`src/rtl/sobel_pkg.sv`:
```
// Shared widths and default frame/threshold constants for the Sobel gradient stage.
package sobel_pkg;

  localparam int PIX_W  = 8;
  localparam int GRAD_W = 11;
  localparam int MAG_W  = 10;
  localparam int CNT_W  = 16;

  localparam int ROWS_DEF   = 128;
  localparam int COLS_DEF   = 128;
  localparam int THRESH_DEF = 100;

  localparam logic [PIX_W-1:0] PIX_MAX = 8'd255;

endpackage

```
`src/rtl/sobel_abs.sv`:
```
// Registered absolute value of a signed gradient; |-1020| fits MAG_W, so no overflow case.
module sobel_abs
  import sobel_pkg::*;
(
  input  logic                     clk,
  input  logic                     rst,
  input  logic signed [GRAD_W-1:0] grad_i,
  output logic        [MAG_W-1:0]  mag_o
);

  logic [MAG_W-1:0] mag_d;
  logic [MAG_W-1:0] mag_q;

  // Two's-complement negate on the low bits only; the sign bit never survives into the result.
  always_comb begin
    mag_d = grad_i[MAG_W-1:0];
    if (grad_i[GRAD_W-1]) begin
      mag_d = ~grad_i[MAG_W-1:0] + MAG_W'(1);
    end
  end

  always_ff @(posedge clk) begin
    if (rst) begin
      mag_q <= '0;
    end else begin
      mag_q <= mag_d;
    end
  end

  assign mag_o = mag_q;

endmodule

```
`src/rtl/sobel_gradient_calc.sv`:
```
// 3-stage Sobel gradient: S1 Gx/Gy, S2 abs, S3 saturated L1 magnitude + edge flag, with frame counting.
module sobel_gradient_calc
  import sobel_pkg::*;
#(
  parameter int ROWS   = ROWS_DEF,
  parameter int COLS   = COLS_DEF,
  parameter int THRESH = THRESH_DEF
) (
  input  logic             clk,
  input  logic             rst,
  input  logic [PIX_W-1:0] d0_i,
  input  logic [PIX_W-1:0] d1_i,
  input  logic [PIX_W-1:0] d2_i,
  input  logic [PIX_W-1:0] d3_i,
  input  logic [PIX_W-1:0] d4_i,
  input  logic [PIX_W-1:0] d5_i,
  input  logic [PIX_W-1:0] d6_i,
  input  logic [PIX_W-1:0] d7_i,
  input  logic [PIX_W-1:0] d8_i,
  input  logic             valid_i,
  output logic [PIX_W-1:0] pix_o,
  output logic             edge_o,
  output logic             valid_o,
  output logic             frame_done_o
);

  localparam logic [CNT_W-1:0] LAST_PIX = CNT_W'(ROWS * COLS - 1);
  localparam logic [PIX_W-1:0] THR      = PIX_W'(THRESH);

  logic [MAG_W-1:0]         xp_sum, xn_sum, yp_sum, yn_sum;
  logic signed [GRAD_W-1:0] gx_d, gy_d, gx_q, gy_q;
  logic [MAG_W-1:0]         ax, ay;
  logic [GRAD_W-1:0]        sum;
  logic [PIX_W-1:0]         pix_d, pix_q;
  logic                     edge_d, edge_q;
  logic                     v1_q, v2_q, v3_q;
  logic [CNT_W-1:0]         cnt_d, cnt_q;
  logic                     fd_d, fd_q;
  logic                     unused_d4;

  // The centre tap has zero weight in both kernels.
  assign unused_d4 = ^d4_i;

  always_comb begin
    xp_sum = {2'b00, d2_i} + {1'b0, d5_i, 1'b0} + {2'b00, d8_i};
    xn_sum = {2'b00, d0_i} + {1'b0, d3_i, 1'b0} + {2'b00, d6_i};
    yp_sum = {2'b00, d6_i} + {1'b0, d7_i, 1'b0} + {2'b00, d8_i};
    yn_sum = {2'b00, d0_i} + {1'b0, d1_i, 1'b0} + {2'b00, d2_i};
    gx_d   = $signed({1'b0, xp_sum}) - $signed({1'b0, xn_sum});
    gy_d   = $signed({1'b0, yp_sum}) - $signed({1'b0, yn_sum});
  end

  sobel_abs u_abs_x (.clk(clk), .rst(rst), .grad_i(gx_q), .mag_o(ax));
  sobel_abs u_abs_y (.clk(clk), .rst(rst), .grad_i(gy_q), .mag_o(ay));

  always_comb begin
    sum    = {1'b0, ax} + {1'b0, ay};
    pix_d  = (|sum[GRAD_W-1:PIX_W]) ? PIX_MAX : sum[PIX_W-1:0];
    edge_d = (pix_d >= THR);
  end

  // Count is taken as the result enters S3 so frame_done lands on the same cycle as valid_o.
  always_comb begin
    cnt_d = cnt_q;
    fd_d  = 1'b0;
    if (v2_q) begin
      if (cnt_q == LAST_PIX) begin
        cnt_d = '0;
        fd_d  = 1'b1;
      end else begin
        cnt_d = cnt_q + CNT_W'(1);
      end
    end
  end

  always_ff @(posedge clk) begin
    if (rst) begin
      gx_q   <= '0;
      gy_q   <= '0;
      v1_q   <= 1'b0;
      v2_q   <= 1'b0;
      v3_q   <= 1'b0;
      pix_q  <= '0;
      edge_q <= 1'b0;
      cnt_q  <= '0;
      fd_q   <= 1'b0;
    end else begin
      gx_q <= gx_d;
      gy_q <= gy_d;
      v1_q <= valid_i;
      v2_q <= v1_q;
      v3_q <= v2_q;
      if (v2_q) begin
        pix_q  <= pix_d;
        edge_q <= edge_d;
      end
      cnt_q <= cnt_d;
      fd_q  <= fd_d;
    end
  end

  assign pix_o        = pix_q;
  assign edge_o       = edge_q;
  assign valid_o      = v3_q;
  assign frame_done_o = fd_q;

endmodule

```
`config.mk`:
```
export PLATFORM = asap7
export DESIGN_NAME = sobel_gradient_calc
export DESIGN_NICKNAME = d
export VERILOG_FILES = /design/src/rtl/sobel_pkg.sv /design/src/rtl/sobel_abs.sv /design/src/rtl/sobel_gradient_calc.sv
export SDC_FILE = /design/constraint.sdc
export NUM_CORES = 1
export LEC_CHECK = 0
export BUFFER_PORTS_ARGS = -buffer_cell BUFx3_ASAP7_75t_R
export CAP_MARGIN = 10
export CORE_MARGIN = 1
export CORE_UTILIZATION = 50
export CORNER = WC
export CTS_CLUSTER_SIZE = 20
export DETAILED_ROUTE_END_ITERATION = 7
export HOLD_SLACK_MARGIN = 8.0
export PLACE_DENSITY_LB_ADDON = 0.05
export RECOVER_POWER = 25
export SLEW_MARGIN = 30
export SYNTH_ARGS = -nofsm -noshare
export SYNTH_HDL_FRONTEND = slang
export SYNTH_SLANG_ARGS = --single-unit
```
`constraint.sdc`:
```
# times in ps, capacitances in fF
create_clock -name clk -period 2020 [get_ports clk]
set_clock_uncertainty 20 [all_clocks]
set_input_delay 404 -clock clk [delete_from_list [all_inputs] [get_ports clk]]
set_output_delay 404 -clock clk [all_outputs]
set_load 10 [all_outputs]
```
==> results.yml, run 1 <==
status:
  status: "complete, no violations"
synth:
  synth.distinct_cells: 26
  syn_nets: 688
  synth_area_leader_cell: "DFFHQNx1"
  async_flop_share_pct: 0
  netlist_top_cells_count: "117 x INVx1, 69 x DFFHQNx1, 64 x FAx1"
  synth_top_area_share_pct: 28.0
  netlist_instances: 549
  yosys_warnings: 1
  ys.flop_type: "DFFHQNx1"
  netlist_area_sq_um: 71.9
  synth_most_common_cell: "INVx1"
  synth_seq_cells: 69
  seq_area_frac_synth_pct: 28.0
  synth.area.top_cells: "DFFHQNx1 28%, FAx1 18%, XOR2x2 7.8%"
  post_synth.cell_area_avg_sq_um: 0.131
power_and_ir_drop:
  clkPwrFrac_pct: 12.9
  p_seq_share_pct: 27.7
  p_leak_nw: 868
  internal-power_uw: 133
  peakVddDrop_mv: 0.606
  netSwitchingPower_uw: 65.0
  power_density_nw_per_um2: 2420
  netSwitchingFraction_pct: 32.7
  comb_power_share_pct: 59.4
  design_power_total_uw: 199
clock_network:
  htree_num_levels: 3
  ctsResizeCount: 0
  holdBufCountCts: 0
  cts_setup_buffers: 0
  worstSkewPairLatency_ps: 92
  clkTransAtPathRegs_ps: 31
  cts_tree: "built"
  cts_inserted_buffers: 9
  clock-sinks: 69
  cts_root_buf: "BUFx4"
  clock_path_buffers: 2
cells_and_area:
  n_fill_cell: 743
  drive_gt1_share_pct: 42.0
  fin_nets: 758
  diodes: 0
  multiInputGateArea_sq_um: 45.2
  seqCellArea_sq_um: 20.1
  finalInstanceArea_sq_um: 82.0
  fin_cells: 712
  fin_util_pct: 57.9
  area_growth_syn_to_layout_pct: 14.0
detailed_routing:
  vias: 4049
  vias_per_cell: 5.69
  postRouteAntennaNets: 0
  dr_wl_m3_microns: 499
  drt_wl_total_microns: 951
  wire_per_inst_microns: 1.34
  drt_iter0_drc: 90
  drc: 0
  drt_pass1_iterations: 3
  m4_length_microns: 73
  wl_m2_microns: 340
placed_design:
  dp_hpwl_microns: 845
  gp_congestion: 0.517
  portBuffers: 77
  dpl_worst_slack_ps: 759
  post_dp_cell_area_sq_um: 79.8
  dp.cells: 694
grt:
  busiest_layer: "M3"
  grt_use_m3_pct: 13.9
  grt_pass1_vias: 4237
  m2_usage_pct: 13.1
  use_m4_pct: 2.89
  grt_overflow: 0
  grt_util_all_layers_pct: 6.66
  grt_pass1_wl_mm: 1.74
  grt_max_degree: 40
sta:
  holdWs_ps: 50.0
  finalCritPeriodShare_pct: 57.2
  tns_ps: 0
  finalHoldViolations: 0
  tightest_slew_ps: 185
  slew_headroom_pct: 42.1
  setup_viol: 0
  rsz0062_at_grt: "no"
  slew_viol_final: 0
  fin_crit_ps: 1156
  setup_ws_ps: 864
  max_freq_ghz: 0.865
floorplanning:
  boundaryPins: 86
  coreArea_sq_um: 142
  num_rows: 44
  die_y_microns: 14.0
  fp.dieW_microns: 14.0
  initial_core_util_pct: 50.7
  die_area_sq_um: 196
critical_path:
  crit_type: "input port to register"
  cp_data_arrival_time_ps: 1220
  required_ps: 2084
  cp_max_fo: 2
  r2r_cells: 9
  worstSetupStartpointType: "input port"
  worst_setup_path_end_kind: "register"
min_path:
  whs_path_depth: 1
  hp-class: "register to register"
run:
  max_cap_violations: 0
-- cell type report --
| cell class | instances | area share, % |
|---|---|---|
| inverter | 117 | 6.24 |
| sequential | 69 | 24.5 |
| multi-input combinational | 342 | 55.0 |
| timing repair buffer | 80 | 8.50 |
| clock buffer | 15 | 2.47 |
| tap | 88 | 3.13 |
| clock inverter | 1 | 0.0889 |
-- final timing paths --
| path | startpoint | end | slack (ps) |
|---|---|---|---|
| hold / removal | v1_q$_SDFF_PP0_ | v2_q$_SDFF_PP0_ | 50 |
| hold reg to reg | v1_q$_SDFF_PP0_ | v2_q$_SDFF_PP0_ | 50 |
| setup reg to reg | v2_q$_SDFF_PP0_ | cnt_q[14]$_SDFFE_PP0P_ | 1331 |
| setup / recovery | d8_i[2] | gx_q[10]$_SDFF_PP0_ | 864 |
-- cells in the final DEF, fill, tap and decap left out --
cell	n
AND3x1	26
MAJx2	30
INVx1	117
OR2x2	7
BUFx10	2
AND4x1	4
AO21x1	7
XOR2x2	35
AOI221x1	1
OR3x1	10
FAx1	64
AOI211x1	1
OA21x2	11
OA222x2	1
AND2x2	41
NOR2x1	14
BUFx3	78
OAI21x1	11
AO221x1	2
BUFx2	4
OR5x1	2
XNOR2x2	29
OR4x1	4
DFFHQNx1	69
BUFx4	9
OA211x2	10
NAND2x1	25
INVx3	1
AOI21x1	5
BUFx4f	1
AO31x2	2
BUFx24	1
-- per-layer routing --
layer / part of all wire [%] / vias up
M5: 4.0 / 0
M2: 36 / 2175
M3: 52 / 153
M4: 7.7 / 36
M1: - / 1685
M6: 0 / 0
M7: 0 / -
-- power groups by stage --
stage / Clock, mW / Combinational [mW] / Sequential, mW
floorplan: 0 / 0.112 / 0.0540
global placement: 0 / 0.118 / 0.0563
detailed placement: 0 / 0.119 / 0.0565
CTS: 0.0260 / 0.119 / 0.0552
global route: 0.0269 / 0.124 / 0.0558
finish: 0.0255 / 0.118 / 0.0550
-- cell families (layout without fill, tap and decap cells) --
group                    after synthesis  count (layout)  synth area share, %
flip-flops                            69              69                 28.0
adder cells (fa/ha/maj)               94              94                 23.6
XOR/XNOR                              64              64                 14.3
AND/OR/NAND/NOR                      133             133                 16.4
buffers and inverters                138             213                 9.24
AO/OA/AOI/OAI                         51              51                 8.45
-- sequential cells by signal, indices dropped and copies added (netlist names), 8 cells and up --
name	cells
cnt_q	16
gx_q	11
gy_q	10
u_abs_x.mag_o	10
u_abs_y.mag_o	9
pix_o	8
-- worst max-delay path, cell delays in order --
cell	delay, ps
BUFx3	18
INVx1	21
FAx1	80
INVx1	29
FAx1	101
FAx1	102
INVx1	32
FAx1	43
INVx1	30
FAx1	42
MAJx2	58
MAJx2	48
MAJx2	46
MAJx2	48
MAJx2	45
MAJx2	42
AND2x2	30
No activity file was read; power rests on OpenSTA's default activity.
==> inputs of run 2 (changes only) <==
ABC_AREA = 1   (was not set)
clock period = 1150 ps   (was 2020 ps; I/O delays follow)
==> run 2 against run 1 <==
Net effect: worst hold slack gained 1.2 ps; via count rose by 11%; the run now ends with max-slew violations unresolved; global-route usage rose by 0.37 points; critical endpoint is now gy_q[10]$_SDFF_PP0_; sequential power increased by 69%; die area up 3.5%; non-clock buffer count fell by 3; largest cell class unchanged.
==> results.yml, run 2 <==
min_path:
  hp-class: "register to register"
  whs_path_depth: 1
clock_network:
  cts_setup_buffers: 0
  ctsResizeCount: 0
  worstSkewPairLatency_ps: 91
  htree_num_levels: 3
  holdBufCountCts: 0
  cts_root_buf: "BUFx4"
  cts_inserted_buffers: 9
  clock_path_buffers: 2
  cts_tree: "built"
  clkTransAtPathRegs_ps: 32
  clock-sinks: 69
sta:
  setup_viol: 0
  slew_headroom_pct: -41.0
  finalCritPeriodShare_pct: 81.0
  setup_ws_ps: 218
  finalHoldViolations: 0
  slew_viol_final: 41
  tightest_slew_ps: 451
  max_freq_ghz: 1.07
  tns_ps: 0
  rsz0062_at_grt: "no"
  fin_crit_ps: 932
detailed_routing:
  vias_per_cell: 5.63
  postRouteAntennaNets: 0
  drt_pass1_iterations: 2
  m4_length_microns: 69
  vias: 4495
  drt_iter0_drc: 62
  wl_m2_microns: 380
  wire_per_inst_microns: 1.30
  dr_wl_m3_microns: 552
  drc: 0
  drt_wl_total_mm: 1.04
cells_and_area:
  drive_gt1_share_pct: 30.5
  largest_reg_flops: 16
  top_regs: "cnt_q: 16 flops, gx_q: 11 flops"
  area_growth_syn_to_layout_pct: 13.3
  n_fill_cell: 788
  diodes: 0
  top_register: "cnt_q"
  fin_nets: 843
  final_cell_mix: "168 x INVx1, 76 x BUFx3, 69 x DFFHQNx1"
  finalInstanceArea_sq_um: 84.8
  final_common_cell: "INVx1"
floorplanning:
  coreArea_sq_um: 148
  initial_core_util_pct: 50.5
  boundaryPins: 86
  die_area_sq_um: 203
  die_y_microns: 14.2
  num_rows: 45
  fp.dieW_microns: 14.2
synth:
  synth_area_leader_cell: "DFFHQNx1"
  netlist_instances: 628
  synth_most_common_cell: "INVx1"
  netlist_top_cells_count: "167 x INVx1, 69 x DFFHQNx1, 64 x FAx1"
  yosys.area_share.simple_pct: 19.2
  synth_top_area_share_pct: 26.9
  synth.distinct_cells: 35
  yosys_warnings: 1
  seq_area_frac_synth_pct: 26.9
  synth_fa_ha_area_share_pct: 18.2
  syn_nets: 767
  synth.area.top_cells: "DFFHQNx1 27%, FAx1 17%, INVx1 9.8%"
  post_synth.cell_area_avg_sq_um: 0.119
  synth_seq_cells: 69
  synth_comb_area_leader: "simple AND/OR/NAND/NOR gates"
  async_flop_share_pct: 0
  synth_xor_area_share_pct: 6.90
  synth_compound_area_share_pct: 17.5
  ys.flop_type: "DFFHQNx1"
  netlist_area_sq_um: 74.9
grt:
  grt_overflow: 0
  grt_util_all_layers_pct: 7.03
  grt_max_degree: 41
  grt_pass1_wl_mm: 1.90
  grt_pass1_vias: 4802
power_and_ir_drop:
  comb_power_share_pct: 61.1
  p_leak_nw: 865
  netSwitchingPower_uw: 134
  power_density_nw_per_um2: 3930
  design_power_total_uw: 333
  internal-power_uw: 198
  peakVddDrop_mv: 1.17
  p_seq_share_pct: 28.0
  netSwitchingFraction_pct: 40.2
  clkPwrFrac_pct: 10.9
status:
  violations: "max-slew violations"
  status: "complete, but fails checks"
critical_path:
  path_depth: 19
  cp_data_arrival_time_ps: 978
  cp_num_buf_inv: 6
  critical-path-top-delay-family: "adder cells"
  worst_path_most_repeated_cell: "INVx1"
  crit_type: "input port to register"
  required_ps: 1196
  worstSetupStartpointType: "input port"
  worst_setup_path_end_kind: "register"
  cp_slowest_cell: "FAx1"
  r2r_cells: 9
  max_stage_delay_ps: 91
  path_cells: "BUFx3 -> INVx1 -> FAx1 -> INVx1 -> XOR2x2 -> FAx1 -> AND3x1 -> FAx1 -> INVx1 -> FAx1 -> INVx1 -> AO21x1 -> MAJx2 -> AND2x2 -> INVx1 -> AOI22x1 -> NAND2x1 -> AO21x1 -> AND3x1"
  cp_max_fo: 3
placed_design:
  portBuffers: 77
  post_dp_cell_area_sq_um: 83.3
  gp_congestion: 0.522
  dpl_worst_slack_ps: 118
  dp_hpwl_microns: 933
run:
  max_cap_violations: 0
run 2: cell count changes after synthesis, moves of 8 or more:
cell,delta
XOR2x2,-12
MAJx2,-26
AO21x1,+16
BUFx2,-10
NAND2x1,+10
NOR2x1,+29
XNOR2x2,-22
OA21x2,+39
OA211x2,-8
AND2x2,-21
AOI21x1,+23
INVx1,+50
run 2: cell families after synthesis:
group,after synthesis
fa+ha+maj,68
buf+inv,183
flops,69
xor+xnor,32
simple gates,154
compound gates,122
run 2: final timing paths:
kind | from | to | slack [ps]
max | d8_i[1] | gy_q[10]$_SDFF_PP0_ | 218
min reg2reg | v1_q$_SDFF_PP0_ | v2_q$_SDFF_PP0_ | 51
max reg2reg | v2_q$_SDFF_PP0_ | cnt_q[13]$_SDFFE_PP0P_ | 594
min | v1_q$_SDFF_PP0_ | v2_q$_SDFF_PP0_ | 51
run 2: power by group through the flow:
stage          Combinational, mW  Clock, mW  Sequential [mW]
2_1_floorplan              0.188          0           0.0931
3_3_place_gp               0.204          0           0.0957
3_5_place_dp               0.206          0           0.0958
4_1_cts                    0.206     0.0371           0.0934
5_1_grt                    0.216     0.0386           0.0942
6_report                   0.204     0.0364           0.0932
run 2: routing by layer:
metal / up-vias / share of wire (%) / track usage [%]
M7: - / 0 / 0
M6: 0 / 0 / 0
M5: 0 / 3.5 / 2.16
M4: 42 / 6.7 / 2.46
M3: 142 / 53 / 15.5
M2: 2398 / 37 / 13.9
M1: 1913 / - / -
run 2: layout make-up:
| class | count | area (sq um) | area share (%) |
|---|---|---|---|
| inverter | 171 | 7.52 | 8.87 |
| clock buffer | 13 | 1.39 | 1.63 |
| tap | 90 | 2.62 | 3.09 |
| timing repair buffer | 77 | 6.72 | 7.93 |
| multi-input combinational | 376 | 46.2 | 54.5 |
| clock inverter | 3 | 0.219 | 0.258 |
| sequential | 69 | 20.1 | 23.7 |
run 2: through the flow:
step	hold WS (ps)	instances	util, %
final	51.3	799	57.2
after global routing	53.8	799	57.2
after CTS	52.4	799	57.3
after detailed placement	54.6	783	56.2
after global placement	54.5	783	56.2
after floorplan	51.7	628	-
==> inputs of run 3 (changes only) <==
clock period = 800 ps   (was 1150 ps; I/O delays follow)
==> run 3 against run 2 <==
Net effect: the run ends with negative setup slack unresolved; die area unchanged; sequential cell count unchanged; combinational power up 60%; sequential share of layout area down 1.5 points; cell area up 6.8%; core utilization up 3.9 points; critical path depth unchanged; non-clock buffer count up 55; critical endpoint unchanged.
==> results.yml, run 3 (synthesized netlist as in run 2, its figures left out) <==
critical_path:
  cp_data_arrival_time_ps: 858
  r2r-end: "cnt_q[13]$_SDFFE_PP0P_"
  path_cells: "BUFx6f -> INVx3 -> FAx1 -> INVx1 -> XOR2x2 -> FAx1 -> AND3x2 -> FAx1 -> INVx1 -> FAx1 -> INVx1 -> AO21x1 -> MAJx2 -> AND2x4 -> INVx3 -> AOI22x1 -> NAND2x1 -> AO21x1 -> AND3x1"
  cp_max_fo: 2
  cp_slowest_cell: "FAx1"
  required_ps: 847
  r2r_cells: 9
  max_stage_delay_ps: 93
  reg2reg_slack_ps: 238
  r2r_start: "v2_q$_SDFF_PP0_"
  worst_setup_path_end_kind: "register"
  crit_type: "input port to register"
  worstSetupStartpointType: "input port"
  worst_path_most_repeated_cell: "FAx1"
power_and_ir_drop:
  p_leak_nw: 957
  peakVddDrop_mv: 1.69
  power_density_nw_per_um2: 5690
  design_power_total_uw: 515
grt:
  grt_overflow: 0
  grt_max_degree: 31
  grt_pass1_wl_mm: 2.00
  grt_util_all_layers_pct: 7.49
  grt_pass1_vias: 5036
placed_design:
  gp_congestion: 0.535
  dp_hpwl_mm: 1.00
  portBuffers: 77
  dp.cells: 832
run:
  max_cap_violations: 0
cells_and_area:
  largest_reg_flops: 16
  final_common_cell: "INVx1"
  fin_util_pct: 61.1
  fin_nets: 898
  final_cell_mix: "158 x INVx1, 74 x BUFx3, 69 x DFFHQNx1"
  fin_cells: 852
  top_regs: "cnt_q: 16 flops, gx_q: 11 flops"
  drive_gt1_share_pct: 36.7
  area_growth_syn_to_layout_pct: 21.0
  top_register: "cnt_q"
  diodes: 0
sta:
  setup_ws_ps: -10.7
  rsz0062_at_grt: "yes"
  tightest_slew_ps: 195
  finalHoldViolations: 0
  slew_headroom_pct: 39.1
  setup_viol: 2
  slew_viol_final: 0
  finalCritPeriodShare_pct: 101
  fin_crit_ps: 811
  max_freq_ghz: 1.23
floorplanning:
  die_y_microns: 14.2
  initial_core_util_pct: 50.5
  boundaryPins: 86
  num_rows: 45
  fp.dieW_microns: 14.2
  die_area_sq_um: 203
  coreArea_sq_um: 148
detailed_routing:
  drc: 0
  drt_wl_total_mm: 1.11
  dr_wl_m3_microns: 608
  postRouteAntennaNets: 0
  drt_iter0_drc: 100
  wl_m2_microns: 392
  m4_length_microns: 71
  drt_pass1_iterations: 3
  vias: 4787
  wire_per_inst_microns: 1.30
  vias_per_cell: 5.62
clock_network:
  clock_path_buffers: 2
  htree_num_levels: 3
  cts_inserted_buffers: 9
  clock-sinks: 69
  clkTransAtPathRegs_ps: 31
  worstSkewPairLatency_ps: 89
  cts_tree: "built"
  cts_root_buf: "BUFx4"
status:
  status: "complete, but fails checks"
  violations: "negative setup slack"
min_path:
  whs_path_depth: 1
  min_to: "v2_q$_SDFF_PP0_"
  min_from: "v1_q$_SDFF_PP0_"
  hp-class: "register to register"
==> run 3: cell types whose count changed in the layout (fill, tap and decap cells not counted), sizes merged <==
cell,previous run,this run
CKINVDC,0,1
INV,174,170
BUF,90,146
==> run 3: layout make-up <==
type	instances	area (sq um)
flip-flops and latches	69	20.1
well taps	90	2.62
clock buffers	14	1.63
fillers	811	57.7
repair buffers	132	11.5
inverters	171	8.41
multi-input cells	376	46.3
==> run 3: metrics by stage <==
step                instance area [sq um]  hold slack [ps]  setup WS (ps)  TNS [ps]
CTS                                  90.4             52.3          -9.69     -12.6
global placement                     87.7             55.7           -142      -977
floorplan                            75.6             51.7          -77.5      -132
finish                               90.5             52.3          -10.7     -14.9
detailed placement                   87.7             55.5           -165     -1135
global route                         90.5             54.9          -40.2     -82.6
==> run 3: worst max-delay path, delay by kind of cell <==
| kind | cells | cell delay, ps |
|---|---|---|
| buf+inv | 6 | 123 |
| fa+ha+maj | 5 | 296 |
| xor+xnor | 1 | 49 |
| compound gates | 3 | 83 |
| simple gates | 4 | 144 |
==> run 3: metal layers <==
metal,share of wire [%],global-route usage (%)
M2,35,14.5
M3,55,16.8
M4,6.4,2.28
M6,0,0
M7,0,0
M5,3.2,2.64
==> run 3: worst max-delay path by stage <==
| stage | start | end | slack (ps) | depth (start not counted) |
|---|---|---|---|---|
| floorplan | d7_i[1] | gy_q[10]$_SDFF_PP0_ | -77 | 18 |
| global placement | d8_i[2] | gy_q[10]$_SDFF_PP0_ | -142 | 19 |
| detailed placement | d8_i[2] | gy_q[10]$_SDFF_PP0_ | -165 | 19 |
| CTS | d7_i[0] | gy_q[10]$_SDFF_PP0_ | -10 | 19 |
| global route | d6_i[2] | gy_q[10]$_SDFF_PP0_ | -40 | 19 |
| finish | d6_i[1] | gy_q[10]$_SDFF_PP0_ | -11 | 19 |
==> run 3: power breakdown <==
part / switching (mW) / internal (mW)
clock network: 0.0253 / 0.0284
registers: 0.0184 / 0.116
logic: 0.157 / 0.170
total: 0.200 / 0.314
==> run 3: timing repair <==
item                       4_1_cts  5_1_grt
pin swaps                       20        4
setup endpoints to repair        5        4
hold buffers                     0        0
setup buffers                    4        2
resized for setup               22        1
